--- src/rtl/sudoku_puzzle_loader_if.sv ---
// Value stream from the puzzle source into the loader.
// valid/ready handshake, with last marking the end of a short stream.
interface sudoku_puzzle_loader_if #(
  parameter int VAL_W = 4
) ();
  logic             valid;
  logic             ready;
  logic [VAL_W-1:0] value;
  logic             last;

  modport master (output valid, output value, output last, input ready);
  modport slave  (input valid, input value, input last, output ready);
endinterface

--- src/rtl/sudoku_puzzle_loader.sv ---
// Clears the board, streams checked givens into board memory, kicks the solver
// and records its outcome. Grid edge N = BOX*BOX.
module sudoku_puzzle_loader #(
  parameter int BOX   = 3,
  parameter int N     = BOX * BOX,
  parameter int CELLS = N * N,
  parameter int IDX_W = $clog2(CELLS),
  parameter int VAL_W = $clog2(N + 1)
) (
  input  logic                   i_clk,
  input  logic                   i_rst_n,
  input  logic                   i_load_start,
  input  logic                   i_abort,
  sudoku_puzzle_loader_if.slave  s_in,
  output logic                   o_mem_sel,
  output logic                   o_mem_write_en,
  output logic [IDX_W-1:0]       o_mem_cell_idx,
  output logic [VAL_W-1:0]       o_mem_data_in,
  output logic                   o_solver_start,
  input  logic                   i_solver_done,
  input  logic                   i_solver_unsol,
  output logic                   o_busy,
  output logic [2:0]             o_status,
  output logic [IDX_W:0]         o_givens_cnt
);

  localparam int RC_W = $clog2(N);
  localparam logic [IDX_W-1:0] IDX_N    = IDX_W'(N);
  localparam logic [IDX_W-1:0] LAST_IDX = IDX_W'(CELLS - 1);
  localparam logic [RC_W-1:0]  BOX_R    = RC_W'(BOX);
  localparam logic [VAL_W-1:0] VAL_N    = VAL_W'(N);
  localparam logic [N-1:0]     ONE_BIT  = {{(N-1){1'b0}}, 1'b1};

  typedef enum logic [2:0] {
    S_IDLE, S_CLEAR, S_LOAD, S_START, S_WAIT, S_ERR
  } state_t;

  state_t           r_state, w_state_n;
  logic [IDX_W-1:0] r_idx, w_idx_n;
  logic [N-1:0]     r_row_mask [N];
  logic [N-1:0]     r_col_mask [N];
  logic [N-1:0]     r_box_mask [N];
  logic [N-1:0]     w_row_mask_n [N];
  logic [N-1:0]     w_col_mask_n [N];
  logic [N-1:0]     w_box_mask_n [N];
  logic             r_in_ready, w_in_ready_n;
  logic             r_mem_sel, w_mem_sel_n;
  logic             r_mem_we, w_mem_we_n;
  logic [IDX_W-1:0] r_mem_idx, w_mem_idx_n;
  logic [VAL_W-1:0] r_mem_data, w_mem_data_n;
  logic             r_start, w_start_n;
  logic             r_busy, w_busy_n;
  logic [2:0]       r_status, w_status_n;
  logic [IDX_W:0]   r_givens, w_givens_n;

  logic [RC_W-1:0]  w_row, w_col, w_box;
  logic [N-1:0]     w_vbit;
  logic             w_hs, w_range_err, w_conflict, w_final;

  // Row/column/box of the cell currently being loaded, and the one-hot of the incoming value.
  always_comb begin
    w_row       = RC_W'(r_idx / IDX_N);
    w_col       = RC_W'(r_idx % IDX_N);
    w_box       = RC_W'((w_row / BOX_R) * BOX_R + w_col / BOX_R);
    w_hs        = s_in.valid & r_in_ready;
    w_range_err = (s_in.value > VAL_N);
    w_vbit      = '0;
    if ((s_in.value != '0) && !w_range_err) begin
      w_vbit = ONE_BIT << (s_in.value - 1'b1);
    end
    w_conflict  = |(w_vbit & (r_row_mask[w_row] | r_col_mask[w_col] | r_box_mask[w_box]));
    w_final     = s_in.last || (r_idx == LAST_IDX);
  end

  always_comb begin
    w_state_n    = r_state;
    w_idx_n      = r_idx;
    w_row_mask_n = r_row_mask;
    w_col_mask_n = r_col_mask;
    w_box_mask_n = r_box_mask;
    w_in_ready_n = r_in_ready;
    w_mem_sel_n  = r_mem_sel;
    w_mem_we_n   = 1'b0;
    w_mem_idx_n  = '0;
    w_mem_data_n = '0;
    w_start_n    = 1'b0;
    w_status_n   = r_status;
    w_givens_n   = r_givens;

    case (r_state)
      S_IDLE: begin
        if (i_load_start) begin
          w_state_n   = S_CLEAR;
          w_idx_n     = '0;
          w_mem_sel_n = 1'b1;
          w_status_n  = 3'd0;
          w_givens_n  = '0;
        end
      end
      S_CLEAR: begin
        w_mem_we_n  = 1'b1;
        w_mem_idx_n = r_idx;
        for (int i = 0; i < N; i++) begin
          w_row_mask_n[i] = '0;
          w_col_mask_n[i] = '0;
          w_box_mask_n[i] = '0;
        end
        if (r_idx == LAST_IDX) begin
          w_state_n    = S_LOAD;
          w_idx_n      = '0;
          w_in_ready_n = 1'b1;
        end else begin
          w_idx_n = r_idx + 1'b1;
        end
      end
      S_LOAD: begin
        if (w_hs) begin
          if (w_range_err || w_conflict) begin
            w_status_n   = w_range_err ? 3'd3 : 3'd4;
            w_state_n    = S_ERR;
            w_in_ready_n = 1'b0;
          end else begin
            w_mem_we_n   = 1'b1;
            w_mem_idx_n  = r_idx;
            w_mem_data_n = s_in.value;
            if (w_vbit != '0) begin
              w_row_mask_n[w_row] = r_row_mask[w_row] | w_vbit;
              w_col_mask_n[w_col] = r_col_mask[w_col] | w_vbit;
              w_box_mask_n[w_box] = r_box_mask[w_box] | w_vbit;
              w_givens_n          = r_givens + 1'b1;
            end
            if (w_final) begin
              w_state_n    = S_START;
              w_in_ready_n = 1'b0;
            end else begin
              w_idx_n = r_idx + 1'b1;
            end
          end
        end
      end
      S_START: begin
        w_mem_sel_n = 1'b0;
        w_start_n   = 1'b1;
        w_state_n   = S_WAIT;
      end
      S_WAIT: begin
        if (i_solver_done) begin
          w_status_n = 3'd1;
          w_state_n  = S_IDLE;
        end else if (i_solver_unsol) begin
          w_status_n = 3'd2;
          w_state_n  = S_IDLE;
        end
      end
      S_ERR: begin
        w_mem_sel_n = 1'b0;
        w_state_n   = S_IDLE;
      end
      default: begin
        w_state_n = S_IDLE;
      end
    endcase

    // Abort overrides everything decided above, in every state.
    if (i_abort) begin
      w_state_n    = S_IDLE;
      w_idx_n      = '0;
      w_in_ready_n = 1'b0;
      w_mem_sel_n  = 1'b0;
      w_mem_we_n   = 1'b0;
      w_mem_idx_n  = '0;
      w_mem_data_n = '0;
      w_start_n    = 1'b0;
      w_status_n   = 3'd5;
    end

    w_busy_n = (w_state_n != S_IDLE);
  end

  always_ff @(posedge i_clk or negedge i_rst_n) begin
    if (!i_rst_n) begin
      r_state    <= S_IDLE;
      r_idx      <= '0;
      for (int i = 0; i < N; i++) begin
        r_row_mask[i] <= '0;
        r_col_mask[i] <= '0;
        r_box_mask[i] <= '0;
      end
      r_in_ready <= 1'b0;
      r_mem_sel  <= 1'b0;
      r_mem_we   <= 1'b0;
      r_mem_idx  <= '0;
      r_mem_data <= '0;
      r_start    <= 1'b0;
      r_busy     <= 1'b0;
      r_status   <= 3'd0;
      r_givens   <= '0;
    end else begin
      r_state    <= w_state_n;
      r_idx      <= w_idx_n;
      r_row_mask <= w_row_mask_n;
      r_col_mask <= w_col_mask_n;
      r_box_mask <= w_box_mask_n;
      r_in_ready <= w_in_ready_n;
      r_mem_sel  <= w_mem_sel_n;
      r_mem_we   <= w_mem_we_n;
      r_mem_idx  <= w_mem_idx_n;
      r_mem_data <= w_mem_data_n;
      r_start    <= w_start_n;
      r_busy     <= w_busy_n;
      r_status   <= w_status_n;
      r_givens   <= w_givens_n;
    end
  end

  assign s_in.ready     = r_in_ready;
  assign o_mem_sel      = r_mem_sel;
  assign o_mem_write_en = r_mem_we;
  assign o_mem_cell_idx = r_mem_idx;
  assign o_mem_data_in  = r_mem_data;
  assign o_solver_start = r_start;
  assign o_busy         = r_busy;
  assign o_status       = r_status;
  assign o_givens_cnt   = r_givens;

endmodule

--- src/flat_wrapper.sv ---
// flat-port wrapper written by rule: the top's interface ports become plain ports
module sudoku_puzzle_loader_flat 
#(
  parameter int BOX   = 3,
  parameter int N     = BOX * BOX,
  parameter int CELLS = N * N,
  parameter int IDX_W = $clog2(CELLS),
  parameter int VAL_W = $clog2(N + 1)
)
  (i_clk, i_rst_n, i_load_start, i_abort, o_mem_sel, o_mem_write_en, o_mem_cell_idx, o_mem_data_in, o_solver_start, i_solver_done, i_solver_unsol, o_busy, o_status, o_givens_cnt, s_in_valid, s_in_value, s_in_last, s_in_ready);
  sudoku_puzzle_loader_if #(.VAL_W(VAL_W)) s_in_i ();
  input  logic i_clk;
  input  logic i_rst_n;
  input  logic i_load_start;
  input  logic i_abort;
  output logic o_mem_sel;
  output logic o_mem_write_en;
  output logic [IDX_W-1:0] o_mem_cell_idx;
  output logic [VAL_W-1:0] o_mem_data_in;
  output logic o_solver_start;
  input  logic i_solver_done;
  input  logic i_solver_unsol;
  output logic o_busy;
  output logic [2:0] o_status;
  output logic [IDX_W:0] o_givens_cnt;
  input wire logic [$bits(s_in_i.valid)-1:0] s_in_valid;
  input wire logic [$bits(s_in_i.value)-1:0] s_in_value;
  input wire logic [$bits(s_in_i.last)-1:0] s_in_last;
  output wire logic [$bits(s_in_i.ready)-1:0] s_in_ready;
  assign s_in_i.valid = s_in_valid;
  assign s_in_i.value = s_in_value;
  assign s_in_i.last = s_in_last;
  assign s_in_ready = s_in_i.ready;
  sudoku_puzzle_loader #(.BOX(BOX), .N(N), .CELLS(CELLS), .IDX_W(IDX_W), .VAL_W(VAL_W)) u_core (.i_clk(i_clk), .i_rst_n(i_rst_n), .i_load_start(i_load_start), .i_abort(i_abort), .s_in(s_in_i), .o_mem_sel(o_mem_sel), .o_mem_write_en(o_mem_write_en), .o_mem_cell_idx(o_mem_cell_idx), .o_mem_data_in(o_mem_data_in), .o_solver_start(o_solver_start), .i_solver_done(i_solver_done), .i_solver_unsol(i_solver_unsol), .o_busy(o_busy), .o_status(o_status), .o_givens_cnt(o_givens_cnt));
endmodule
--- config.mk ---
export PLATFORM = ihp-sg13g2
export DESIGN_NAME = sudoku_puzzle_loader_flat
export DESIGN_NICKNAME = d
export VERILOG_FILES = /design/src/rtl/sudoku_puzzle_loader_if.sv /design/src/rtl/sudoku_puzzle_loader.sv /design/src/flat_wrapper.sv
export SDC_FILE = /design/constraint.sdc
export NUM_CORES = 1
export LEC_CHECK = 0
export BUFFER_PORTS_ARGS = -buffer_cell sg13g2_buf_2
export CORE_MARGIN = 24
export CORE_UTILIZATION = 30
export CTS_BUF_LIST = sg13g2_buf_16
export DETAILED_ROUTE_END_ITERATION = 10
export GPL_TIMING_DRIVEN = 0
export PLACE_DENSITY = 0.53
export SETUP_SLACK_MARGIN = 0.5
export SYNTH_ARGS = -nofsm -noshare
export SYNTH_HDL_FRONTEND = slang
export SYNTH_SLANG_ARGS = --single-unit
--- constraint.sdc ---
create_clock -name i_clk -period 3.1 [get_ports i_clk]
set_input_delay 0.62 -clock i_clk [delete_from_list [all_inputs] [get_ports i_clk]]
set_output_delay 0.62 -clock i_clk [all_outputs]
set_load 0.02 [all_outputs]
==> impl_metrics.env, run 1 <==
export IMPL_cp_arrival_ps=4580
export IMPL_drt_initial_drc_count=1189
export IMPL_clock_skew_ps=10.3
export IMPL_ctsHtreeMaxLevel=3
export IMPL_hold_viol_final=0
export IMPL_setup_ws_ps=-1340
export IMPL_multi_input_comb_area_sq_mm=0.0158
export IMPL_mostFrequentLayoutCells="365 x buf_1, 279 x dfrbpq_1, 266 x mux2_1"
export IMPL_relSlewSlack=0.734
export IMPL_core_sq_mm=0.107
export IMPL_use_metal2=0.193
export IMPL_syn2layout_area_growth_pct=23.0
export IMPL_antenna_found_initial=0
export IMPL_violations="negative setup slack"
export IMPL_timing_fmax_mhz=225
export IMPL_clock_path_buffers=3
export IMPL_synth_cells=1997
export IMPL_io_pins=39
export IMPL_synthTopCellsByArea="dfrbpq_1 42%, mux2_1 15%, and2_1 7.2%"
export IMPL_syn_avg_cell_area_sq_um=16.3
export IMPL_p_int_mw=7.31
export IMPL_final_common_cell="buf_1"
export IMPL_grt_pass1_vias=17100
export IMPL_worst_slew_pin_slew_ps=667
export IMPL_clkTransAtPathRegs_ps=20
export IMPL_io_buffers=33
export IMPL_die_w_microns=377
export IMPL_cp_max_fo=8
export IMPL_initial_core_util=0.304
export IMPL_clock_sinks=280
export IMPL_ys_ff_latch=280
export IMPL_drive_gt1_frac=0.166
export IMPL_fp_row_count=86
export IMPL_grtUsagemetal4=0.00502
export IMPL_cellLeakagePower_nw=4470
export IMPL_synth_top_area_frac=0.422
export IMPL_gr_max_usage_layer="Metal2"
export IMPL_grtUsagemetal3=0.143
export IMPL_regArea_sq_mm=0.0137
export IMPL_first_pass_iters=5
export IMPL_min_period_ps=4440
export IMPL_tns_ps=-289770
export IMPL_crit_path_frequent_cell="buf_2"
export IMPL_power_frac_seq=0.556
export IMPL_nets=2451
export IMPL_dieArea_sq_mm=0.142
export IMPL_grt_use_total=0.0840
export IMPL_crit_type="reg -> reg"
export IMPL_die_h_microns=377
export IMPL_cts_root_buf="buf_16"
export IMPL_cp_start_kind="flop"
export IMPL_swShare=0.171
export IMPL_dpl_hpwl_microns=71500
export IMPL_fill_cells=6729
export IMPL_taps=0
export IMPL_ant_nets=0
export IMPL_p_switching_mw=1.51
export IMPL_rsz0062_at_grt="yes"
export IMPL_synth_nets=2009
export IMPL_ys_flop_type="dfrbpq_1"
export IMPL_grt_first_pass_wirelength_microns=136000
export IMPL_drv_cap=0
export IMPL_worstSetupEndpointType="flop"
export IMPL_ys_warn_count=1
export IMPL_wl_per_cell_microns=38.6
export IMPL_hold_class="reg -> reg"
export IMPL_fin_crit_sh=1.43
export IMPL_pre_cts_ws_ps=-2410
export IMPL_syn_area_sq_mm=0.0325
export IMPL_overflow=0
export IMPL_pwr_share_clk=0.398
export IMPL_synth_top_area_cell="dfrbpq_1"
export IMPL_vias=16900
export IMPL_tritoncts="built"
export IMPL_synth_cell_type_count=40
export IMPL_n_antenna_cell=0
export IMPL_cts_buffers=44
export IMPL_clk_latency_ps=280
export IMPL_gp_congestion=0.490
export IMPL_critPathRequiredTime_ps=3240
export IMPL_ir_drop_uv=3790
export IMPL_drc=0
export IMPL_drt_total_wl_microns=94200
export IMPL_yosysSeqAreaShare=0.422
export IMPL_grt_max_degree=9
export IMPL_drv_fanout=0
export IMPL_status="finished with violations"
export IMPL_via_per_inst=6.92
export IMPL_slowest_stage="a22oi_1"
export IMPL_p_per_area_mw_per_mm2=220
export IMPL_slowest_delay_ps=220
export IMPL_maxSlewViolCount=0
export IMPL_combPwrFrac=0.046
export IMPL_setup_violations=277
-- state kept, by name, summed over array words and instances (netlist names), 3 cells and up --
signal / flops
u_core.o_status: 3
u_core.o_givens_cnt: 8
u_core.o_mem_data_in: 4
u_core.r_state: 3
u_core.r_col_mask: 81
u_core.r_box_mask: 81
u_core.r_row_mask: 81
u_core.r_idx: 7
u_core.o_mem_cell_idx: 7
-- worst max-delay path, delay by kind of cell, from the launching register on --
kind	cells	cell delay [ps]
flops	1	180
compound gates	7	850
buf+inv	26	2280
mux	1	140
simple gates	7	840
-- per-stage QoR --
step / power (mW) / instances / hold WS [ps] / cell area [sq um] / utilization
6_report: 8.82 / 2442 / 320 / 40000 / 0.374
5_1_grt: 8.99 / 2442 / 343 / 40000 / 0.374
4_1_cts: 8.82 / 2410 / 323 / 39300 / 0.368
3_5_place_dp: 5.32 / 2242 / 316 / 34600 / 0.324
3_3_place_gp: 5.30 / 2030 / 308 / 33100 / 0.309
2_1_floorplan: 5.10 / 1997 / 340 / 32800 / -
-- final timing paths --
check,slack (ps),end,depth (start not counted),from
max,-1340,u_core.r_idx[3],41,u_core.r_idx[6]
min,320,u_core.o_givens_cnt[3],2,u_core.o_givens_cnt[3]
min reg2reg,320,u_core.o_givens_cnt[3],2,u_core.o_givens_cnt[3]
min in group asynchronous,950,u_core.r_idx[3],3,i_rst_n
max reg2reg,-1340,u_core.r_idx[3],41,u_core.r_idx[6]
max in group asynchronous,1230,u_core.o_givens_cnt[7],6,i_rst_n
-- power by group through the flow --
stage / registers [mW] / clock network, mW / logic, mW
floorplan: 4.95 / 0 / 0.150
global placement: 4.99 / 0 / 0.317
detailed placement: 4.94 / 0 / 0.377
CTS: 4.90 / 3.52 / 0.397
global route: 4.90 / 3.65 / 0.436
finish: 4.90 / 3.51 / 0.404
-- cell families after synthesis --
group,synth area share
AO/OA/AOI/OAI,0.111
flip-flops,0.422
multiplexers,0.150
buffers and inverters,0.0984
AND/OR/NAND/NOR,0.217
XOR/XNOR,0.00179
-- cell type report --
type,instances,area share
multi-input combinational,1386,0.395
sequential,280,0.343
buffer,254,0.0773
inverter,77,0.0107
clock buffer,49,0.0555
timing repair buffer,396,0.119
-- synthesized netlist by cell type, types with 2 or more instances --
library cell and count:
nor2b_1 15, nand2b_1 22, a21oi_2 5, inv_2 3, buf_8 24, o21ai_1 96
a22oi_1 91, mux2_1 266, a21o_1 23, or3_1 7, and2_1 259, buf_16 3
a21oi_1 76, and3_1 22, nor4_2 3, a221oi_1 48, nand2_1 124, nor3_1 36
xor2_1 2, buf_2 47, or4_1 7, inv_1 74, nor4_1 15, xnor2_1 2
dfrbpq_1 280, nand4_1 43, and4_1 9, nand3_1 74, buf_4 47, nor2_2 3
and3_2 3, nand3b_1 12, nor2_1 97, nor2b_2 3, nand2_2 3, or2_1 17
buf_1 133
-- what timing repair did --
item | in CTS | in global routing
hold buffers | 0 | 0
resized for setup | 236 | 61
endpoints found under the setup margin | 277 | 277
pin swaps | 51 | 23
setup buffers | 119 | 32
-- routing by layer --
metal,part of all wire,vias to the layer above,wire length (microns)
Metal4,0.055,6,5150
Metal1,-,8022,-
Metal5,0.0010,-,97
Metal3,0.47,685,43900
Metal2,0.48,8185,45100
No activity file was read; power rests on OpenSTA's default activity.
==> run 2: changes to the inputs <==
--- a/config.mk
+++ b/config.mk
@@ -11,7 +11,7 @@
 export CTS_BUF_LIST = sg13g2_buf_16
 export DETAILED_ROUTE_END_ITERATION = 10
 export GPL_TIMING_DRIVEN = 0
-export PLACE_DENSITY = 0.53
+export PLACE_DENSITY = 0.49
 export SETUP_SLACK_MARGIN = 0.5
 export SYNTH_ARGS = -nofsm -noshare
 export SYNTH_HDL_FRONTEND = slang
==> run 2 against run 1 <==
The run still ends with negative setup slack unresolved. Global-route usage rose by 0.27 points. Critical path depth stayed put. Total power about the same. Clock power about the same. Final cell count is 2.2% higher. Register-to-register slack improved by 170 ps. Critical path type unchanged. Hold slack better by 7.9 ps. Clock skew down 2.8 ps. Maximum frequency increased by 3.9%. Flip-flop and latch count did not move. Routed wire length up 2.9%.
==> impl_metrics.env, run 2 (synthesis gave the netlist of run 1 again) <==
export IMPL_fill_cells=6696
export IMPL_p_switching_mw=1.51
export IMPL_clock_skew_ps=7.49
export IMPL_nets=2504
export IMPL_p_per_area_mw_per_mm2=215
export IMPL_startpoint="u_core.r_idx[2]"
export IMPL_status="finished with violations"
export IMPL_worstSetupEndpointType="flop"
export IMPL_worst_slew_pin_slew_ps=688
export IMPL_dpl_hpwl_microns=73300
export IMPL_slowest_stage="and4_2"
export IMPL_pre_cts_ws_ps=-2410
export IMPL_hold_slack_ps=328
export IMPL_dp_cells=2245
export IMPL_cellLeakagePower_nw=4420
export IMPL_cp_start_kind="flop"
export IMPL_via_per_inst=6.89
export IMPL_clock_path_buffers=3
export IMPL_fp_row_count=86
export IMPL_final_common_cell="buf_1"
export IMPL_crit_type="reg -> reg"
export IMPL_critPathRequiredTime_ps=3250
export IMPL_timing_fmax_mhz=234
export IMPL_clock_sinks=280
export IMPL_drv_cap=0
export IMPL_syn2layout_area_growth_pct=26.0
export IMPL_placed_area_sq_mm=0.0346
export IMPL_vias=17200
export IMPL_final_area_sq_mm=0.0410
export IMPL_cts_root_buf="buf_16"
export IMPL_r2r_end="u_core.r_idx[2]"
export IMPL_die_w_microns=377
export IMPL_grt_use_total=0.0867
export IMPL_drv_fanout=0
export IMPL_layoutNonFillerInstCount=2495
export IMPL_setup_violations=277
export IMPL_antenna_found_initial=0
export IMPL_cp_arrival_ps=4430
export IMPL_top_regs="u_core.r_box_mask (81), u_core.r_col_mask (81), u_core.r_row_mask (81)"
export IMPL_p_int_mw=7.31
export IMPL_wl_per_cell_microns=38.8
export IMPL_r2r_cells=41
export IMPL_cts_buffers=44
export IMPL_clk_latency_ps=280
export IMPL_utilization=0.383
export IMPL_drc=0
export IMPL_tritoncts="built"
export IMPL_crit_end="u_core.r_idx[2]"
export IMPL_overflow=0
export IMPL_slowest_delay_ps=190
export IMPL_setup_ws_ps=-1170
export IMPL_r2r_slack_ps=-1170
export IMPL_rsz0062_at_grt="yes"
export IMPL_initial_core_util=0.304
export IMPL_ctsHtreeMaxLevel=3
export IMPL_drt_total_wl_microns=96900
export IMPL_min_period_ps=4270
export IMPL_drive_gt1_frac=0.170
export IMPL_maxSlewViolCount=0
export IMPL_io_pins=39
export IMPL_grt_first_pass_wirelength_microns=140000
export IMPL_cp_max_fo=7
export IMPL_violations="negative setup slack"
export IMPL_first_pass_iters=4
export IMPL_combPwrFrac=0.047
export IMPL_fin_crit_sh=1.38
export IMPL_ir_drop_uv=5970
export IMPL_reg2reg_from="u_core.r_idx[2]"
export IMPL_hold_viol_final=0
export IMPL_crit_path_frequent_cell="buf_1"
export IMPL_gp_congestion=0.488
export IMPL_hold_class="reg -> reg"
export IMPL_taps=0
export IMPL_power_frac_seq=0.555
export IMPL_die_h_microns=377
export IMPL_drt_initial_drc_count=1029
export IMPL_ant_nets=0
export IMPL_clkTransAtPathRegs_ps=30
export IMPL_io_buffers=33
export IMPL_grt_max_degree=9
export IMPL_n_antenna_cell=0
export IMPL_pwr_share_clk=0.398
export IMPL_grt_pass1_vias=17600
export IMPL_mostFrequentLayoutCells="401 x buf_1, 278 x dfrbpq_1, 266 x mux2_1"
export IMPL_relSlewSlack=0.726
export IMPL_dieArea_sq_mm=0.142
export IMPL_core_sq_mm=0.107
export IMPL_swShare=0.171
## run 2: cell count changes in the layout (fill, tap and decap cells not counted), sizes merged
cell  delta
buf     +53
## run 2: area by class of cell
| class | instances | area, sq um | share of cell area |
|---|---|---|---|
| repair buffers | 449 | 5610 | 0.137 |
| multi-input cells | 1386 | 15800 | 0.385 |
| clock buffers | 49 | 2220 | 0.0542 |
| plain buffers | 254 | 3200 | 0.0780 |
| flip-flops and latches | 280 | 13700 | 0.335 |
| inverters | 77 | 435 | 0.0106 |
## run 2: power groups by stage
stage | Clock (mW) | Combinational, mW | Sequential, mW
after floorplan | 0 | 0.150 | 4.95
after global placement | 0 | 0.324 | 4.99
after detailed placement | 0 | 0.384 | 4.94
after CTS | 3.52 | 0.405 | 4.90
after global routing | 3.66 | 0.445 | 4.90
final | 3.51 | 0.412 | 4.90
## run 2: through the flow
| step | total power [mW] | TNS, ps |
|---|---|---|
| 2_1_floorplan | 5.10 | -1360 |
| 5_1_grt | 9.00 | -332980 |
| 6_report | 8.83 | -278410 |
| 3_3_place_gp | 5.31 | -609880 |
| 3_5_place_dp | 5.33 | -560490 |
| 4_1_cts | 8.82 | -221890 |
## run 2: repair_timing
| action | CTS | global route |
|---|---|---|
| gates resized for setup | 285 | 56 |
| hold buffers | 0 | 0 |
| cloned | 0 | 0 |
| setup buffers | 158 | 43 |
| setup endpoints to repair | 277 | 277 |
| pin swaps | 67 | 34 |
## run 2: worst min path at each step
| stage | startpoint | to | slack (ps) | depth (start not counted) |
|---|---|---|---|---|
| floorplan | u_core.o_givens_cnt[3] | u_core.o_givens_cnt[3] | 340 | 2 |
| global placement | u_core.o_givens_cnt[3] | u_core.o_givens_cnt[3] | 320 | 2 |
| detailed placement | u_core.o_givens_cnt[3] | u_core.o_givens_cnt[3] | 320 | 2 |
| CTS | u_core.o_givens_cnt[3] | u_core.o_givens_cnt[3] | 330 | 2 |
| global route | u_core.o_givens_cnt[3] | u_core.o_givens_cnt[3] | 340 | 2 |
| finish | u_core.o_givens_cnt[3] | u_core.o_givens_cnt[3] | 330 | 2 |
## run 2: routing by layer
metal / routed length (microns) / up-vias / global-route usage
Metal5: 232 / - / 0.000334
Metal4: 5010 / 16 / 0.00522
Metal3: 45200 / 632 / 0.147
Metal2: 46500 / 8412 / 0.199
Metal1: - / 8122 / -
## run 2: critical path: cells and delay by family (launching register included)
family                 cells  cell delay (ps)
AO/OA/AOI/OAI              8             1030
AND/OR/NAND/NOR            6              690
buffers and inverters     27             2230
flip-flops                 1              180
==> run 3: changes to the inputs <==
--- a/config.mk
+++ b/config.mk
@@ -7,11 +7,11 @@
 export LEC_CHECK = 0
 export BUFFER_PORTS_ARGS = -buffer_cell sg13g2_buf_2
 export CORE_MARGIN = 24
-export CORE_UTILIZATION = 30
+export CORE_UTILIZATION = 57
 export CTS_BUF_LIST = sg13g2_buf_16
 export DETAILED_ROUTE_END_ITERATION = 10
 export GPL_TIMING_DRIVEN = 0
-export PLACE_DENSITY = 0.49
+export PLACE_DENSITY = 0.82
 export SETUP_SLACK_MARGIN = 0.5
 export SYNTH_ARGS = -nofsm -noshare
 export SYNTH_HDL_FRONTEND = slang
==> run 3 against run 2 <==
The flow still finishes with violations (negative setup slack). Critical path depth fell by 9. First-iteration DRC count rose by 120%. Routed wire length down 1.1%.
==> impl_metrics.env, run 3 (synthesis gave the netlist of run 1 again) <==
export IMPL_final_area_sq_mm=0.0406
export IMPL_taps=0
export IMPL_slowest_stage="dfrbpq_2"
export IMPL_fill_cells=2138
export IMPL_fp_row_count=62
export IMPL_syn2layout_area_growth_pct=24.8
export IMPL_final_common_cell="buf_1"
export IMPL_nets=2462
export IMPL_clock_skew_ps=7.42
export IMPL_drc=0
export IMPL_pwr_share_clk=0.395
export IMPL_cp_start_kind="flop"
export IMPL_violations="negative setup slack"
export IMPL_grt_use_total=0.146
export IMPL_vias=18700
export IMPL_r2r_cells=32
export IMPL_hold_class="reg -> reg"
export IMPL_core_sq_mm=0.0559
export IMPL_drv_fanout=0
export IMPL_worstSetupEndpointType="flop"
export IMPL_p_switching_mw=1.46
export IMPL_power_frac_seq=0.559
export IMPL_route_metal3_wl_microns=38500
export IMPL_status="finished with violations"
export IMPL_setup_violations=277
export IMPL_grt_pass1_vias=17700
export IMPL_setup_ws_ps=-1050
export IMPL_wl_metal2_microns=41600
export IMPL_via_per_inst=7.64
export IMPL_n_antenna_cell=0
export IMPL_worst_slew_pin_slew_ps=608
export IMPL_grt_max_degree=9
export IMPL_clock_path_buffers=3
export IMPL_io_buffers=33
export IMPL_ctsHtreeMaxLevel=3
export IMPL_clkTransAtPathRegs_ps=20
export IMPL_clock_sinks=280
export IMPL_grt_first_pass_wirelength_microns=137000
export IMPL_placed_area_sq_mm=0.0346
export IMPL_mostFrequentLayoutCells="360 x buf_1, 276 x dfrbpq_1, 266 x mux2_1"
export IMPL_drv_cap=0
export IMPL_gp_congestion=0.483
export IMPL_cts_root_buf="buf_16"
export IMPL_ant_nets=0
export IMPL_maxSlewViolCount=0
export IMPL_crit_type="reg -> reg"
export IMPL_drt_total_wl_microns=95900
export IMPL_io_pins=39
export IMPL_hold_viol_final=0
export IMPL_crit_path_frequent_cell="buf_2"
export IMPL_cellLeakagePower_nw=1370
export IMPL_die_w_microns=287
export IMPL_relSlewSlack=0.757
export IMPL_critPathRequiredTime_ps=3240
export IMPL_cts_hold_fix_buffers=0
export IMPL_cts_buffers=44
export IMPL_antenna_found_initial=0
export IMPL_initial_core_util=0.582
export IMPL_dieArea_sq_mm=0.0823
export IMPL_first_pass_iters=9
export IMPL_overflow=0
export IMPL_timing_fmax_mhz=241
export IMPL_min_path_cells=2
export IMPL_p_int_mw=7.31
export IMPL_top_regs="u_core.r_box_mask (81), u_core.r_col_mask (81), u_core.r_row_mask (81)"
export IMPL_hold_slack_ps=327
export IMPL_wl_per_cell_microns=39.1
export IMPL_rsz0062_at_grt="yes"
export IMPL_cp_arrival_ps=4290
export IMPL_swShare=0.167
export IMPL_clk_latency_ps=270
export IMPL_combPwrFrac=0.046
export IMPL_die_h_microns=287
export IMPL_min_period_ps=4150
export IMPL_ir_drop_uv=5920
export IMPL_tritoncts="built"
export IMPL_wl_metal4_microns=14500
export IMPL_slowest_delay_ps=190
export IMPL_cp_max_fo=8
export IMPL_dpl_hpwl_microns=64500
export IMPL_drive_gt1_frac=0.171
export IMPL_fin_crit_sh=1.34
export IMPL_p_per_area_mw_per_mm2=216
export IMPL_drt_initial_drc_count=2308
run 3: through the flow:
| stage | instances | TNS, ps | util | setup WS, ps | power (mW) |
|---|---|---|---|---|---|
| floorplan | 1997 | -1360 | - | -23.0 | 5.10 |
| global placement | 2030 | -468150 | 0.591 | -1170 | 5.28 |
| detailed placement | 2243 | -502050 | 0.619 | -2190 | 5.30 |
| CTS | 2417 | -202130 | 0.714 | -803 | 8.70 |
| global route | 2453 | -302240 | 0.726 | -1200 | 8.90 |
| finish | 2453 | -260030 | 0.726 | -1050 | 8.77 |
run 3: power groups by stage:
stage                     sequential, mW  clock (mW)  combinational (mW)
after floorplan                     4.95           0               0.150
after global placement              4.98           0               0.295
after detailed placement            4.94           0               0.357
after CTS                           4.90        3.42               0.378
after global routing                4.90        3.57               0.422
final                               4.90        3.46               0.406
run 3: metal layers:
metal,vias up,share of wire,GRT usage
Metal4,111,0.15,0.0336
Metal1,8044,-,-
Metal5,-,0.013,0.00575
Metal2,8784,0.43,0.352
Metal3,1798,0.40,0.210
run 3: final cells by class:
class                      instances  area (sq um)  area share
timing repair buffer             407          5330       0.131
multi-input combinational       1386         15800       0.389
clock buffer                      49          2220      0.0548
sequential                       280         13700       0.338
buffer                           254          3080      0.0760
inverter                          77           426      0.0105
run 3: final timing paths:
path / startpoint / endpoint / slack (ps)
setup / recovery: u_core.r_idx[6] / u_core.r_row_mask[20] / -1050
hold / removal: u_core.o_status[0] / u_core.o_status[0] / 330
setup reg to reg: u_core.r_idx[6] / u_core.r_row_mask[20] / -1050
hold reg to reg: u_core.o_status[0] / u_core.o_status[0] / 330
max in group asynchronous: i_rst_n / u_core.r_col_mask[24] / 1290
min in group asynchronous: i_rst_n / u_core.r_col_mask[44] / 990
run 3: timing repair:
item | 4_1_cts | 5_1_grt
gates cloned | 0 | 0
setup buffers | 125 | 36
pin swaps | 58 | 37
resized for setup | 283 | 49
endpoints found under the setup margin | 277 | 277
run 3: worst max-delay path: cells and delay by family, from the launching register on:
family	cells	cell delay, ps
flip-flops	1	190
multiplexers	1	150
AO/OA/AOI/OAI	8	1050
AND/OR/NAND/NOR	6	800
buffers and inverters	17	1850
